## src/rtl/dcf77_frame_decoder.sv

```systemverilog
// DCF77 second/minute decoder: times carrier-reduction pulses in ms ticks, classifies
// bits, locks to the minute marker and delivers the 59-bit frame with its parity verdict.
module dcf77_frame_decoder #(
  parameter int DIV      = 1500,
  parameter int POL      = 1,
  parameter int T0_MIN   = 40,
  parameter int T0_MAX   = 130,
  parameter int T1_MIN   = 140,
  parameter int T1_MAX   = 250,
  parameter int SEC_MIN  = 900,
  parameter int SEC_MAX  = 1100,
  parameter int MARK_MIN = 1800,
  parameter int MARK_MAX = 2200
) (
  input  logic        clk,
  input  logic        reset,
  input  logic        q,
  input  logic        strobe,
  output logic        bit_valid,
  output logic        bit_value,
  output logic [5:0]  bit_index,
  output logic        frame_valid,
  output logic [58:0] frame,
  output logic        parity_ok,
  output logic        locked,
  output logic        error
);

  localparam logic        POL_L      = 1'(POL);
  localparam logic [10:0] DIV_M1     = 11'(DIV - 1);
  localparam logic [11:0] T0_MIN_W   = 12'(T0_MIN);
  localparam logic [11:0] T0_MAX_W   = 12'(T0_MAX);
  localparam logic [11:0] T1_MIN_W   = 12'(T1_MIN);
  localparam logic [11:0] T1_MAX_W   = 12'(T1_MAX);
  localparam logic [11:0] SEC_MIN_W  = 12'(SEC_MIN);
  localparam logic [11:0] SEC_MAX_W  = 12'(SEC_MAX);
  localparam logic [11:0] MARK_MIN_W = 12'(MARK_MIN);
  localparam logic [11:0] MARK_MAX_W = 12'(MARK_MAX);

  typedef enum logic {HUNT = 1'b0, LOCK = 1'b1} state_t;

  state_t      state_r;
  logic        lvl_r;
  logic [10:0] pre_r;
  logic [11:0] wcnt_r;
  logic [11:0] pcnt_r;
  logic [58:0] frame_reg_r;

  logic        act_s, start_s, stop_s, tick_s, loss_s;
  logic        is_b0_s, is_b1_s, is_sec_s, is_mark_s;
  logic [11:0] wcnt_inc_s, pcnt_inc_s;

  // Start-of-minute bit, start-of-time bit and the three even-parity groups
  function automatic logic frame_check(input logic [58:0] f);
    frame_check = (f[0] == 1'b0) && (f[20] == 1'b1) &&
                  (^f[28:21] == 1'b0) && (^f[35:29] == 1'b0) && (^f[58:36] == 1'b0);
  endfunction

  assign locked = (state_r == LOCK);

  // Edge detection, tick generation and classification of the current counts
  always_comb begin
    act_s      = (q == POL_L);
    start_s    = strobe && act_s && !lvl_r;
    stop_s     = strobe && !act_s && lvl_r;
    tick_s     = strobe && (pre_r == DIV_M1);
    wcnt_inc_s = (wcnt_r == 12'hFFF) ? wcnt_r : wcnt_r + 12'd1;
    pcnt_inc_s = (pcnt_r == 12'hFFF) ? pcnt_r : pcnt_r + 12'd1;
    is_b0_s    = (wcnt_r >= T0_MIN_W) && (wcnt_r <= T0_MAX_W);
    is_b1_s    = (wcnt_r >= T1_MIN_W) && (wcnt_r <= T1_MAX_W);
    is_sec_s   = (pcnt_r >= SEC_MIN_W) && (pcnt_r <= SEC_MAX_W);
    is_mark_s  = (pcnt_r >= MARK_MIN_W) && (pcnt_r <= MARK_MAX_W);
    // next tick would carry pcnt past the marker window: carrier lost
    loss_s     = tick_s && !start_s && (pcnt_r == MARK_MAX_W);
  end

  // Sampling, prescaler, width/period counters, lock state and registered outputs
  always_ff @(posedge clk) begin
    if (reset) begin
      state_r     <= HUNT;
      lvl_r       <= 1'b0;
      pre_r       <= 11'd0;
      wcnt_r      <= 12'd0;
      pcnt_r      <= 12'd0;
      frame_reg_r <= 59'd0;
      bit_valid   <= 1'b0;
      bit_value   <= 1'b0;
      bit_index   <= 6'd0;
      frame_valid <= 1'b0;
      frame       <= 59'd0;
      parity_ok   <= 1'b0;
      error       <= 1'b0;
    end else begin
      bit_valid   <= 1'b0;
      frame_valid <= 1'b0;
      error       <= 1'b0;
      if (strobe) begin
        lvl_r <= act_s;
        if (start_s) begin
          pre_r  <= 11'd0;
          wcnt_r <= 12'd0;
          pcnt_r <= 12'd0;
        end else begin
          pre_r <= tick_s ? 11'd0 : pre_r + 11'd1;
          if (tick_s) begin
            pcnt_r <= pcnt_inc_s;
            if (lvl_r) begin
              wcnt_r <= wcnt_inc_s;
            end
          end
        end
        case (state_r)
          HUNT: begin
            if (start_s && is_mark_s) begin
              state_r   <= LOCK;
              bit_index <= 6'd0;
            end
          end
          LOCK: begin
            if (start_s) begin
              if (is_mark_s) begin
                bit_index <= 6'd0;
                if (bit_index == 6'd59) begin
                  frame       <= frame_reg_r;
                  frame_valid <= 1'b1;
                  parity_ok   <= frame_check(frame_reg_r);
                end else begin
                  error <= 1'b1;
                end
              end else if (!is_sec_s) begin
                error   <= 1'b1;
                state_r <= HUNT;
              end
            end else if (stop_s) begin
              if (is_b0_s || is_b1_s) begin
                bit_valid <= 1'b1;
                bit_value <= is_b1_s;
                if (bit_index < 6'd59) begin
                  frame_reg_r[bit_index] <= is_b1_s;
                end
                if (bit_index < 6'd60) begin
                  bit_index <= bit_index + 6'd1;
                end
              end else begin
                error     <= 1'b1;
                state_r   <= HUNT;
                bit_index <= 6'd0;
              end
            end
            if (loss_s) begin
              error   <= 1'b1;
              state_r <= HUNT;
            end
          end
          default: state_r <= HUNT;
        endcase
      end
    end
  end

endmodule

```

## config.mk

```make
export PLATFORM = asap7
export DESIGN_NAME = dcf77_frame_decoder
export DESIGN_NICKNAME = d
export VERILOG_FILES = /design/src/rtl/dcf77_frame_decoder.sv
export SDC_FILE = /design/constraint.sdc
export NUM_CORES = 1
export LEC_CHECK = 0
export ABC_AREA = 1
export CAP_MARGIN = 20
export CORE_MARGIN = 1
export CORE_UTILIZATION = 55
export CORNER = TC
export CTS_CLUSTER_DIAMETER = 50
export CTS_CLUSTER_SIZE = 25
export DETAILED_ROUTE_END_ITERATION = 12
export DONT_BUFFER_PORTS = 1
export GPL_TIMING_DRIVEN = 1
export PLACE_DENSITY_LB_ADDON = 0.3
export SLEW_MARGIN = 0
export SYNTH_ARGS = -nofsm -noshare
export SYNTH_HDL_FRONTEND = slang
export SYNTH_SLANG_ARGS = --single-unit
```

## constraint.sdc

```tcl
# times in ps, capacitances in fF
create_clock -name clk -period 730 [get_ports clk]
set_input_delay 0 -clock clk [delete_from_list [all_inputs] [get_ports clk]]
set_output_delay 0 -clock clk [all_outputs]
set_load 1 [all_outputs]
```

After elaboration in Yosys (flattened, before gate mapping)
Cells that the tools add are included. Widths: inputs -> output; s select.

$add $sub $neg: 4. Order comparisons: 12. Equality and inequality tests: 11. Mux-type cells: 35. Bitwise gates (word level): 9. Reductions and logical operators: 35.

Operator list (number): $mux 12 (7); $bwmux 59 (1); $eq 12x12->1 const B (3); $mux 6 (6); $add 12x1->12 const B (2); $le 12x8->1 const B (2); $reduce_xor 23->1 (1); $mux 11 (2); $logic_and 1x1->1 (17); $mux 1 (16); $reduce_and 5->1 (3); $ge 12x10->1 const B (1); $ge 12x11->1 const B (1); $ge 12x6->1 const B (1); $ge 12x8->1 const B (1); $le 12x11->1 const B (1); $le 12x12->1 const B (1); $lt 6x6->1 const B (2); $pmux 6 s2 (1); $add 11x1->11 const B (1); $eq 11x11->1 const B (1); $reduce_or 5->1 (2); $not 1->1 (9); $reduce_xor 8->1 (1); 18 further kinds (23).

Bits in registers: 166. Input bits: 4. Output and inout bits: 71. Logic and storage cells: 119.

Longest topological paths before layout
Gate-level depths: netlist (run 1).

Depth after elaboration: 8. Depth in mapped cells: 12. Gate-level depth less buffers: 11.

Least setup slack after synthesis (run 1)
OpenSTA, ideal clock, no wires.

Path type: register to register. From: reg bit_index[1]. To: reg frame_reg_r[48]. Setup time: 21.5 ps. Arrival: 308.9 ps. Required time: 708.5 ps. Path slack: 399.6 ps. Stages on the path, launching flop included: 12. Path buffers: 2. Period minus slack after synthesis: 330.4 ps. Path through: DFFHQNx1 -> INVx11 -> NAND2x2 -> NOR2x2 -> INVx6 -> AO21x1 -> BUFx6f -> INVx8 -> BUFx12f -> NOR3x2 -> NAND3x1 -> AOI21x1.

Word-level cells in the longest chain between the ends: 5. Elaborated cells between the ends (all ways): 8. Those cells by class: order compare (3); mux (3); reduce/logical (2).

Ends and longest elaborated chain: start: declaration (RTL line 21) `output logic [5:0] bit_index,`; start signal: assignment (RTL line 142) `bit_index <= bit_index + 6'd1;`; $lt 6x7->1 (implied by the code) or $ge 6x1->1 (tied branches) (RTL line 139) `frame_reg_r[bit_index] <= is_b1_s;`; $logic_and 1x1->1 (implied by the code) (RTL line 139); $mux 1 (implied by the code) (RTL line 139); $demux 1 s6 (RTL line 139); $bwmux 59 (RTL line 139); end signal: indexed assignment (RTL line 139); end: declaration (RTL line 47) `logic [58:0] frame_reg_r;`.

Parallel ways exist; a longest one is shown, timed or not. A chain may end at the register's enable or synchronous reset.

Worst setup path in the final report (run 1)
From: reg bit_index[0]. To: reg frame_reg_r[41].

Same word-level chain as after synthesis.

==> impl_metrics.csv, run 1 <==
group,metric,value,unit
status,status,"finished, final reports clean",
synthesis,synthArstFlopShare,0,%
synthesis,synth_area,143,µm²
critical_path,cp-end-kind,"flop",
synthesis,syn_nets,1139,
pwr,powerDensity,3750,nW/µm²
critical_path,crit_chain,"INVx8 -> NAND2x2 -> NOR2x2 -> INVx6 -> AO21x1 -> INVx8 -> NOR3x1 -> NAND3x1 -> AOI21x1",
sta,slew_viol_final,0,
final_layout,nFillCells,1350,
place,gp_congestion,0.555,
synthesis,synthCells,1135,
floorplan,row_count,59,
critical_path,cpMostUsedCell,"INVx8",
sta,tns,0,ps
hold_path,min_from,"reset",
clock_network,tritoncts,"built",
global_route,grt_max_degree,128,
routing,wire_per_inst,2.04,µm
routing,first_pass_iters,6,
sta,fmax,2.03,GHz
critical_path,cp_max_fo,13,
sta,rsz0062_at_grt,"false",
place,dp_hpwl,1790,µm
sta,hold_viol_final,0,
floorplan,die_x,18.1,µm
final_layout,area_delta_synth_final,5.63,%
global_route,grt_pass1_vias,8066,
sta,whs,9.12,ps
sta,min_period_over_period,67.4,%
clock_network,cts-htree-levels,4,
global_route,grtUsageTotal,9.65,%
critical_path,cp.required,797,ps
critical_path,cp_num_cells,9,
floorplan,floorplan.initialDensity,55.9,%
critical_path,critical_path.top_delay_family,"simple AND/OR/NAND/NOR gates",
sta,finalCriticalPeriod,492,ps
final_layout,nNetsFinal,1123,
pwr,leakage,132,nW
clock_network,cts_hold_buf,17,
sta,fin_skew,9.43,ps
run,cap_violations,0,
clock_network,numCtsBuffers,17,
final_layout,antenna_cells,0,
routing,vias,8768,
floorplan,io_pins,75,
clock_network,cts-root-buf,"BUFx4",
synthesis,synthTopCellsByCount,"INVx1, NOR2x1, DFFHQNx1",
critical_path,crit_path_max_incr_delay,122,ps
critical_path,crit_type,"flop to flop",
routing,drt_iter0_markers,146,
routing,post-route-drc-count,0,
routing,avgViaCountPerCell,7.01,
clock_network,numClockSinks,166,
floorplan,die_h,18.1,µm
pwr,peakVddDrop,1.86,mV
floorplan,coreArea,255,µm²
synthesis,yosysUniqueCellTypes,34,
synthesis,synth_top_cell_by_area,"DFFHQNx1",
critical_path,path_buf_inv,3,
routing,drtAntennaViolNets,0,
clock_network,path_clk_slew,22,ps
routing,totalWireLength,2540,µm
critical_path,reg2regPathDepth,9,
sta,relSlewSlack,24.1,%
synthesis,synth_area_leaders,"DFFHQNx1, NOR2x1, NAND3x1",
global_route,grt-ovfl-total,0,
final_layout,layout-drive-gt1-share,14.2,%
critical_path,r2r_setup_slack,238,ps
synthesis,yosys_warnings,1,
clock_network,worstSkewPairLatency,88,ps
critical_path,r2r_start,"bit_index[0]$_SDFFE_PP0P_",
clock_network,cts.path.max_buffers,2,
synthesis,ys_seq_elements,166,
clock_network,postCtsSetupRepairBufs,0,
critical_path,reg2reg_to,"frame_reg_r[41]$_SDFFE_PP0P_",
synthesis,synth_most_common_cell,"INVx1",
hold_path,hold_end,"pre_r[7]$_SDFFE_PP0P_",
hold_path,min_delay_path_depth,5,
global_route,grt_pass1_wl,4080,µm
floorplan,die_area,328,µm²
hold_path,worstHoldPathType,"primary input to flop",
synthesis,synth_top_area_share,33.9,%
sta,worstMarginPinSlew,243,ps
synthesis,yosysSeqAreaShare,33.9,%
sta,finalSetupViolCount,0,
synthesis,avgSynthCellArea,0.126,µm²
synthesis,ys.flop_type,"DFFHQNx1",
place,numPortBuffers,0,
critical_path,crit_arrival,559,ps
critical_path,critPathLaunchType,"flop",
critical_path,cp_slowest_cell,"AO21x1",
registers in the layout (all words and copies together), names as in the netlist:
signal and count:
bit_index 6, bit_valid 1, bit_value 1, error 1
frame 59, frame_reg_r 59, frame_valid 1, locked 1
lvl_r 1, parity_ok 1, pcnt_r 12, pre_r 11
wcnt_r 12
metrics by stage:
stage | utilization [%] | power, W | cells | area, µm² | setup WS [ps]
after floorplan | - | 0.000300 | 1135 | 143 | 400
after global placement | 55.3 | 0.000296 | 1197 | 141 | 255
after detailed placement | 55.3 | 0.000296 | 1198 | 141 | 247
after CTS | 58.8 | 0.000568 | 1247 | 150 | 237
after global routing | 59.0 | 0.000576 | 1250 | 151 | 221
final | 59.0 | 0.000566 | 1250 | 151 | 238
worst max-delay path by stage:
stage	from	end	slack, ps
floorplan	bit_index[1]$_SDFFE_PP0P_	frame_reg_r[48]$_SDFFE_PP0P_	400
global placement	bit_index[0]$_SDFFE_PP0P_	frame_reg_r[21]$_SDFFE_PP0P_	255
detailed placement	bit_index[0]$_SDFFE_PP0P_	frame_reg_r[22]$_SDFFE_PP0P_	247
CTS	bit_index[0]$_SDFFE_PP0P_	frame_reg_r[21]$_SDFFE_PP0P_	237
global route	bit_index[0]$_SDFFE_PP0P_	frame_reg_r[41]$_SDFFE_PP0P_	221
finish	bit_index[0]$_SDFFE_PP0P_	frame_reg_r[41]$_SDFFE_PP0P_	238
cells in the final DEF (no fill, tap or decap), types with 2 or more instances in the layout:
cell            n
AND2x2         19
AND3x1         38
AND4x1          5
AO21x1         82
AOI211x1        2
AOI21x1        93
BUFx10         16
BUFx2          18
BUFx24          4
BUFx3           2
BUFx6f          3
CKINVDCx5p33    3
CKINVDCx6p67    2
CKINVDCx8       2
DFFHQNx1      166
INVx1         183
INVx2           5
INVx3           2
INVx5           3
INVx6           2
INVx8           2
NAND2x1        44
NAND2x2         3
NAND3x1        72
NAND3x2         4
NOR2x1        172
NOR2x2          3
NOR3x1         15
NOR3x2          5
OA211x2         2
OA21x2         13
OAI21x1        82
OR2x2           2
OR3x1           9
OR4x1           7
XNOR2x2         7
XOR2x2         35
power breakdown:
part           total [W]  switching, W  internal, W
logic          0.0000223     0.0000138   0.00000841
registers       0.000270   0.000000811     0.000270
clock network   0.000273      0.000122     0.000151
total           0.000566      0.000137     0.000429
area by class of cell:
class | count | area [µm²] | share of cell area (%)
Timing Repair Buffer | 25 | 2.54 | 1.68
Clock inverter | 11 | 2.73 | 1.81
Multi-Input combinational cell | 715 | 79.9 | 53.0
Clock buffer | 21 | 4.80 | 3.18
Sequential cell | 166 | 48.4 | 32.1
Inverter | 194 | 9.04 | 5.99
Tap cell | 118 | 3.44 | 2.28
per-layer routing:
metal / GRT usage (%) / wire length, µm / vias to the layer above
M4: 2.51 / 202 / 57
M3: 19.5 / 1260 / 363
M5: 2.04 / 60 / 0
M2: 23.0 / 1020 / 4777
M7: 0 / 0 / -
M1: - / - / 3571
M6: 0 / 0 / 0
worst min-delay path, cell delays in order:
cell and delay, ps:
BUFx2 13, BUFx2 16, BUFx2 16, BUFx8 29, NOR3x1 26
kinds of logic (layout without fill, tap and decap cells):
group,count (synthesis),after routing,synth area share [%]
AND/OR/NAND/NOR,398,398,30.5
AO/OA/AOI/OAI,275,275,20.8
buffers and inverters,254,251,10.2
flip-flops,166,166,33.9
XOR/XNOR,42,42,4.72
Note: power is estimated with default switching activity, not from simulation.
==> inputs of run 2 (changes only) <==
--- a/config.mk
+++ b/config.mk
@@ -5,7 +5,7 @@
 export SDC_FILE = /design/constraint.sdc
 export NUM_CORES = 1
 export LEC_CHECK = 0
-export ABC_AREA = 1
+export ABC_AREA = 0
 export CAP_MARGIN = 20
 export CORE_MARGIN = 1
 export CORE_UTILIZATION = 55
==> constraint.sdc (replaced) <==
# times in ps, capacitances in fF
create_clock -name clk -period 445 [get_ports clk]
set_input_delay 0 -clock clk [delete_from_list [all_inputs] [get_ports clk]]
set_output_delay 0 -clock clk [all_outputs]
set_load 1 [all_outputs]
==> impl_metrics.csv, run 2 <==
group,metric,value,unit
status,status,"finished, final reports clean",
clock_network,cts_hold_buf,14,
synthesis,avgSynthCellArea,0.129,µm²
critical_path,crit_arrival,445,ps
synthesis,yosysUniqueCellTypes,41,
sta,tns,0,ps
synthesis,synth_area,123,µm²
final_layout,nFillCells,1109,
floorplan,io_pins,75,
global_route,grtUsageTotal,10.2,%
sta,hold_viol_final,0,
clock_network,numClockSinks,166,
final_layout,antenna_cells,0,
synthesis,ys.flop_type,"DFFHQNx1",
synthesis,synth_top_cell_by_area,"DFFHQNx1",
final_layout,nNetsFinal,934,
final_layout,final_common_cell,"DFFHQNx1",
clock_network,postCtsSetupRepairBufs,0,
synthesis,synthArstFlopShare,0,%
global_route,grt_most_used_layer,"M2",
critical_path,cp-end-kind,"flop",
global_route,grt_pass1_wl,3790,µm
pwr,switching_share,23.9,%
synthesis,yosysSeqAreaShare,39.2,%
clock_network,cts-htree-levels,4,
final_layout,register_area,48.4,µm²
pwr,peakVddDrop,2.58,mV
place,gp_congestion,0.587,
clock_network,cts-root-buf,"BUFx4",
sta,worstMarginPinSlew,266,ps
pwr,p_sw,0.000203,W
clock_network,cts_resized,0,
global_route,grt_use_m3,20.9,%
routing,totalWireLength,2410,µm
global_route,grt-ovfl-total,0,
sta,finalCriticalPeriod,373,ps
synthesis,synth_area_leaders,"DFFHQNx1, OA211x2, AO21x1",
sta,rsz0062_at_grt,"false",
synthesis,syn_nets,961,
sta,relSlewSlack,16.8,%
synthesis,ys_seq_elements,166,
hold_path,min_from,"strobe",
final_layout,mostFrequentLayoutCells,"DFFHQNx1, INVx1, OA211x2",
floorplan,row_count,55,
clock_network,cts.path.max_buffers,2,
pwr,leakage,126,nW
pwr,total_power,0.000848,W
clock_network,tritoncts,"built",
global_route,gr-usage-m4,2.43,%
synthesis,synth_most_common_cell,"DFFHQNx1",
final_layout,layout-drive-gt1-share,29.2,%
sta,min_period_over_period,83.8,%
routing,vias,8335,
routing,drtAntennaViolNets,0,
global_route,grt_max_degree,98,
critical_path,cp.required,517,ps
global_route,global_route.usage.m2,24.0,%
critical_path,cp_max_fo,14,
pwr,pwr-share-clk,45.6,%
place,numPortBuffers,0,
sta,slew_viol_final,0,
floorplan,die_area,288,µm²
run,cap_violations,0,
floorplan,floorplan.initialDensity,55.8,%
floorplan,die_h,17.0,µm
floorplan,coreArea,221,µm²
pwr,seq_power_share,52.3,%
floorplan,die_x,17.0,µm
pwr,p_int,0.000645,W
synthesis,synth_top_area_share,39.2,%
final_layout,area_delta_synth_final,3.77,%
critical_path,critPathLaunchType,"flop",
final_layout,final_util,57.9,%
routing,wire_per_inst,2.29,µm
sta,fmax,2.68,GHz
place,dp_hpwl,1630,µm
final_layout,reg.largest.list,"frame x59, frame_reg_r x59",
routing,avgViaCountPerCell,7.92,
critical_path,startpoint,"wcnt_r[0]$_SDFFE_PP0P_",
clock_network,worstSkewPairLatency,88,ps
critical_path,crit_type,"flop to flop",
synthesis,synthCells,957,
synthesis,yosys_warnings,1,
sta,fin_skew,7.30,ps
routing,first_pass_iters,4,
final_layout,multiInputGateArea,62.7,µm²
clock_network,numCtsBuffers,17,
clock_network,path_clk_slew,18,ps
routing,post-route-drc-count,0,
hold_path,worstHoldPathType,"primary input to flop",
sta,whs,1.64,ps
sta,finalSetupViolCount,0,
pwr,power_frac_comb,2.1,%
critical_path,r2r_start,"wcnt_r[0]$_SDFFE_PP0P_",
global_route,grt_pass1_vias,7432,
routing,drt_iter0_markers,248,
synthesis,synthTopCellsByCount,"DFFHQNx1, INVx1, OA211x2",
pwr,powerDensity,6620,nW/µm²
-- run 2: cells by family (layout without fill, tap and decap cells) --
family / count (synthesis) / after routing / synth area share [%]
compound gates: 251 / 251 / 22.8
xor+xnor: 43 / 43 / 5.62
buf+inv: 202 / 187 / 10.0
flops: 166 / 166 / 39.2
simple gates: 295 / 295 / 22.4
-- run 2: through the flow --
step	area, µm²	cells	setup slack [ps]
after floorplan	123	957	119
after global placement	121	1007	80.2
after detailed placement	121	1007	75.8
after CTS	128	1052	76.0
after global routing	128	1052	59.9
final	128	1052	72.1
-- run 2: final cells by class --
| cell class | instances | area share (%) |
|---|---|---|
| Sequential cell | 166 | 37.8 |
| Tap cell | 110 | 2.50 |
| Timing Repair Buffer | 26 | 1.66 |
| Multi-Input combinational cell | 589 | 48.9 |
| Inverter | 130 | 4.48 |
| Clock buffer | 18 | 2.97 |
| Clock inverter | 13 | 1.66 |
-- run 2: final timing paths --
| kind | endpoint | slack [ps] | depth (start not counted) |
|---|---|---|---|
| max | frame_reg_r[8]$_SDFFE_PP0P_ | 72 | 6 |
| min | wcnt_r[10]$_SDFFE_PP0P_ | 2 | 4 |
| max reg2reg | frame_reg_r[8]$_SDFFE_PP0P_ | 72 | 6 |
| min reg2reg | wcnt_r[11]$_SDFFE_PP0P_ | 56 | 1 |
-- run 2: metal layers --
layer | vias to the layer above | wire [µm]
M1 | 3257 | -
M2 | 4540 | 918
M3 | 461 | 1200
M4 | 77 | 225
M5 | 0 | 67
M6 | 0 | 0
M7 | - | 0
-- run 2: critical path: stages (launching register included) --
cell and delay (ps):
DFFHQNx1 72, OA21x2 32, OR5x1 61, AOI22x1 53, OR4x1 81, OR3x1 34, AND2x2 19
-- run 2: power by group through the flow --
stage          combinational [W]  clock [W]  sequential, W
3_3_place_gp           0.0000126          0       0.000460
2_1_floorplan          0.0000158          0       0.000459
6_report               0.0000176   0.000387       0.000443
3_5_place_dp           0.0000127          0       0.000460
5_1_grt                0.0000186   0.000401       0.000443
4_1_cts                0.0000175   0.000389       0.000444
==> inputs of run 3 (changes only) <==
==> constraint.sdc (replaced) <==
# times in ps, capacitances in fF
create_clock -name clk -period 340 [get_ports clk]
set_input_delay 0 -clock clk [delete_from_list [all_inputs] [get_ports clk]]
set_output_delay 0 -clock clk [all_outputs]
set_load 1 [all_outputs]
==> impl_metrics.csv, run 3 (synthesized netlist as in run 2, its figures left out) <==
group,metric,value,unit
status,status,"finished, final reports clean",
routing,post-route-drc-count,0,
sta,worstMarginPinSlew,280,ps
place,place_inst,1044,
global_route,grt_pass1_vias,7448,
final_layout,area_delta_synth_final,7.66,%
sta,relSlewSlack,12.6,%
routing,drt_iter0_markers,322,
hold_path,min_from,"q",
final_layout,nNetsFinal,966,
critical_path,critical_path.top_delay_family,"simple AND/OR/NAND/NOR gates",
final_layout,nFillCells,1060,
routing,m3_length,1220,µm
clock_network,postCtsSetupRepairBufs,0,
clock_network,cts.path.max_buffers,2,
clock_network,numCtsBuffers,17,
final_layout,mostFrequentLayoutCells,"DFFHQNx1, INVx1, OA211x2",
critical_path,cp.required,404,ps
routing,wire_per_inst,2.20,µm
routing,vias,8411,
routing,totalWireLength,2390,µm
hold_path,worstHoldPathType,"primary input to flop",
floorplan,row_count,55,
pwr,powerDensity,8940,nW/µm²
global_route,grt-ovfl-total,0,
global_route,grt_pass1_wl,3730,µm
critical_path,crit_type,"flop to flop",
routing,avgViaCountPerCell,7.75,
pwr,total_power,0.00119,W
clock_network,tritoncts,"built",
critical_path,cp_slowest_cell,"DFFHQNx1",
critical_path,crit_chain,"AND5x2 -> AND5x2 -> OA211x2 -> NOR2x1 -> OR4x1 -> AOI221x1",
final_layout,antenna_cells,0,
critical_path,crit_path_max_incr_delay,65,ps
run,cap_violations,0,
sta,finalCriticalPeriod,332,ps
critical_path,startpoint,"pcnt_r[9]$_SDFFE_PP0P_",
critical_path,cpMostUsedCell,"AND5x2",
place,dpl_cell_area,125,µm²
floorplan,die_x,17.0,µm
critical_path,cp-end-kind,"flop",
routing,first_pass_iters,4,
routing,wl_m4,232,µm
sta,fmax,3.01,GHz
global_route,grt_max_degree,79,
final_layout,final_area,133,µm²
final_layout,register_area,48.4,µm²
clock_network,cts-htree-levels,4,
critical_path,cp_max_fo,10,
pwr,leakage,136,nW
sta,finalSetupViolCount,0,
place,dp_hpwl,1680,µm
critical_path,r2r_start,"pcnt_r[9]$_SDFFE_PP0P_",
floorplan,coreArea,221,µm²
final_layout,layout-drive-gt1-share,31.7,%
critical_path,critPathLaunchType,"flop",
pwr,peakVddDrop,3.73,mV
clock_network,numClockSinks,166,
final_layout,stdcell_count,1085,
sta,rsz0062_at_grt,"false",
final_layout,multiInputGateArea,62.7,µm²
floorplan,die_area,288,µm²
final_layout,reg.largest.list,"frame x59, frame_reg_r x59",
sta,hold_viol_final,0,
place,gp_congestion,0.576,
global_route,grtUsageTotal,10.0,%
sta,fin_skew,6.05,ps
sta,tns,0,ps
sta,min_period_over_period,97.6,%
place,numPortBuffers,0,
critical_path,path_buf_inv,0,
clock_network,path_clk_slew,18,ps
routing,drt-m2-wl,880,µm
clock_network,worstSkewPairLatency,86,ps
sta,slew_viol_final,0,
clock_network,cts-root-buf,"BUFx4",
critical_path,crit_arrival,395,ps
floorplan,die_h,17.0,µm
floorplan,io_pins,75,
routing,drtAntennaViolNets,0,
floorplan,floorplan.initialDensity,55.8,%
final_layout,final_common_cell,"DFFHQNx1",
==> run 3: cell types whose count changed in the layout (fill, tap and decap cells not counted), sizes merged <==
cell,delta
BUF,+35
CKINVDC,+2
INV,-4
==> run 3: worst paths after layout <==
path	end	slack, ps	cells past startpoint
max	bit_index[5]$_SDFFE_PP0P_	8	6
min	bit_valid$_SDFF_PP0_	4	7
max reg2reg	bit_index[5]$_SDFFE_PP0P_	8	6
min reg2reg	wcnt_r[11]$_SDFFE_PP0P_	67	2
==> run 3: tightest hold or removal path: stages <==
cell	delay (ps)
BUFx2	13
BUFx2	18
INVx1	8
BUFx2	19
NAND2x1	13
OR5x1	23
INVx1	9
==> run 3: area by class of cell <==
| class | instances | share of cell area (%) |
|---|---|---|
| clock buffers | 21 | 3.61 |
| clock inverters | 11 | 1.95 |
| inverters | 130 | 4.32 |
| multi-input cells | 589 | 47.2 |
| flip-flops and latches | 166 | 36.4 |
| well taps | 110 | 2.41 |
| repair buffers | 58 | 4.11 |
==> run 3: layer usage <==
| metal | up-vias | track usage, % | share of wire [%] |
|---|---|---|---|
| M7 | - | 0 | 0 |
| M6 | 0 | 0 | 0 |
| M5 | 0 | 2.38 | 2.6 |
| M4 | 73 | 2.74 | 9.7 |
| M3 | 468 | 21.1 | 51 |
| M2 | 4543 | 22.5 | 37 |
| M1 | 3327 | - | - |
==> run 3: power by group <==
group	internal (W)	switching, W	total [W]
clock	0.000324	0.000262	0.000586
combinational	0.00000704	0.0000166	0.0000237
sequential	0.000578	0.00000102	0.000579
==> run 3: stage by stage <==
step | hold slack [ps] | utilization [%] | worst slack [ps]
2_1_floorplan | 35.7 | - | 14.4
3_3_place_gp | 2.62 | 56.4 | 21.4
3_5_place_dp | 3.59 | 56.4 | 18.6
4_1_cts | 0.479 | 60.1 | 11.4
5_1_grt | 5.06 | 60.1 | 1.74
6_report | 4.16 | 60.1 | 8.28
==> run 3: repair_timing <==
item                                    4_1_cts  5_1_grt
endpoints found under the setup margin        0        1
gates resized for setup                       0        1
hold endpoints to repair                     88        0
hold buffers                                  9        0
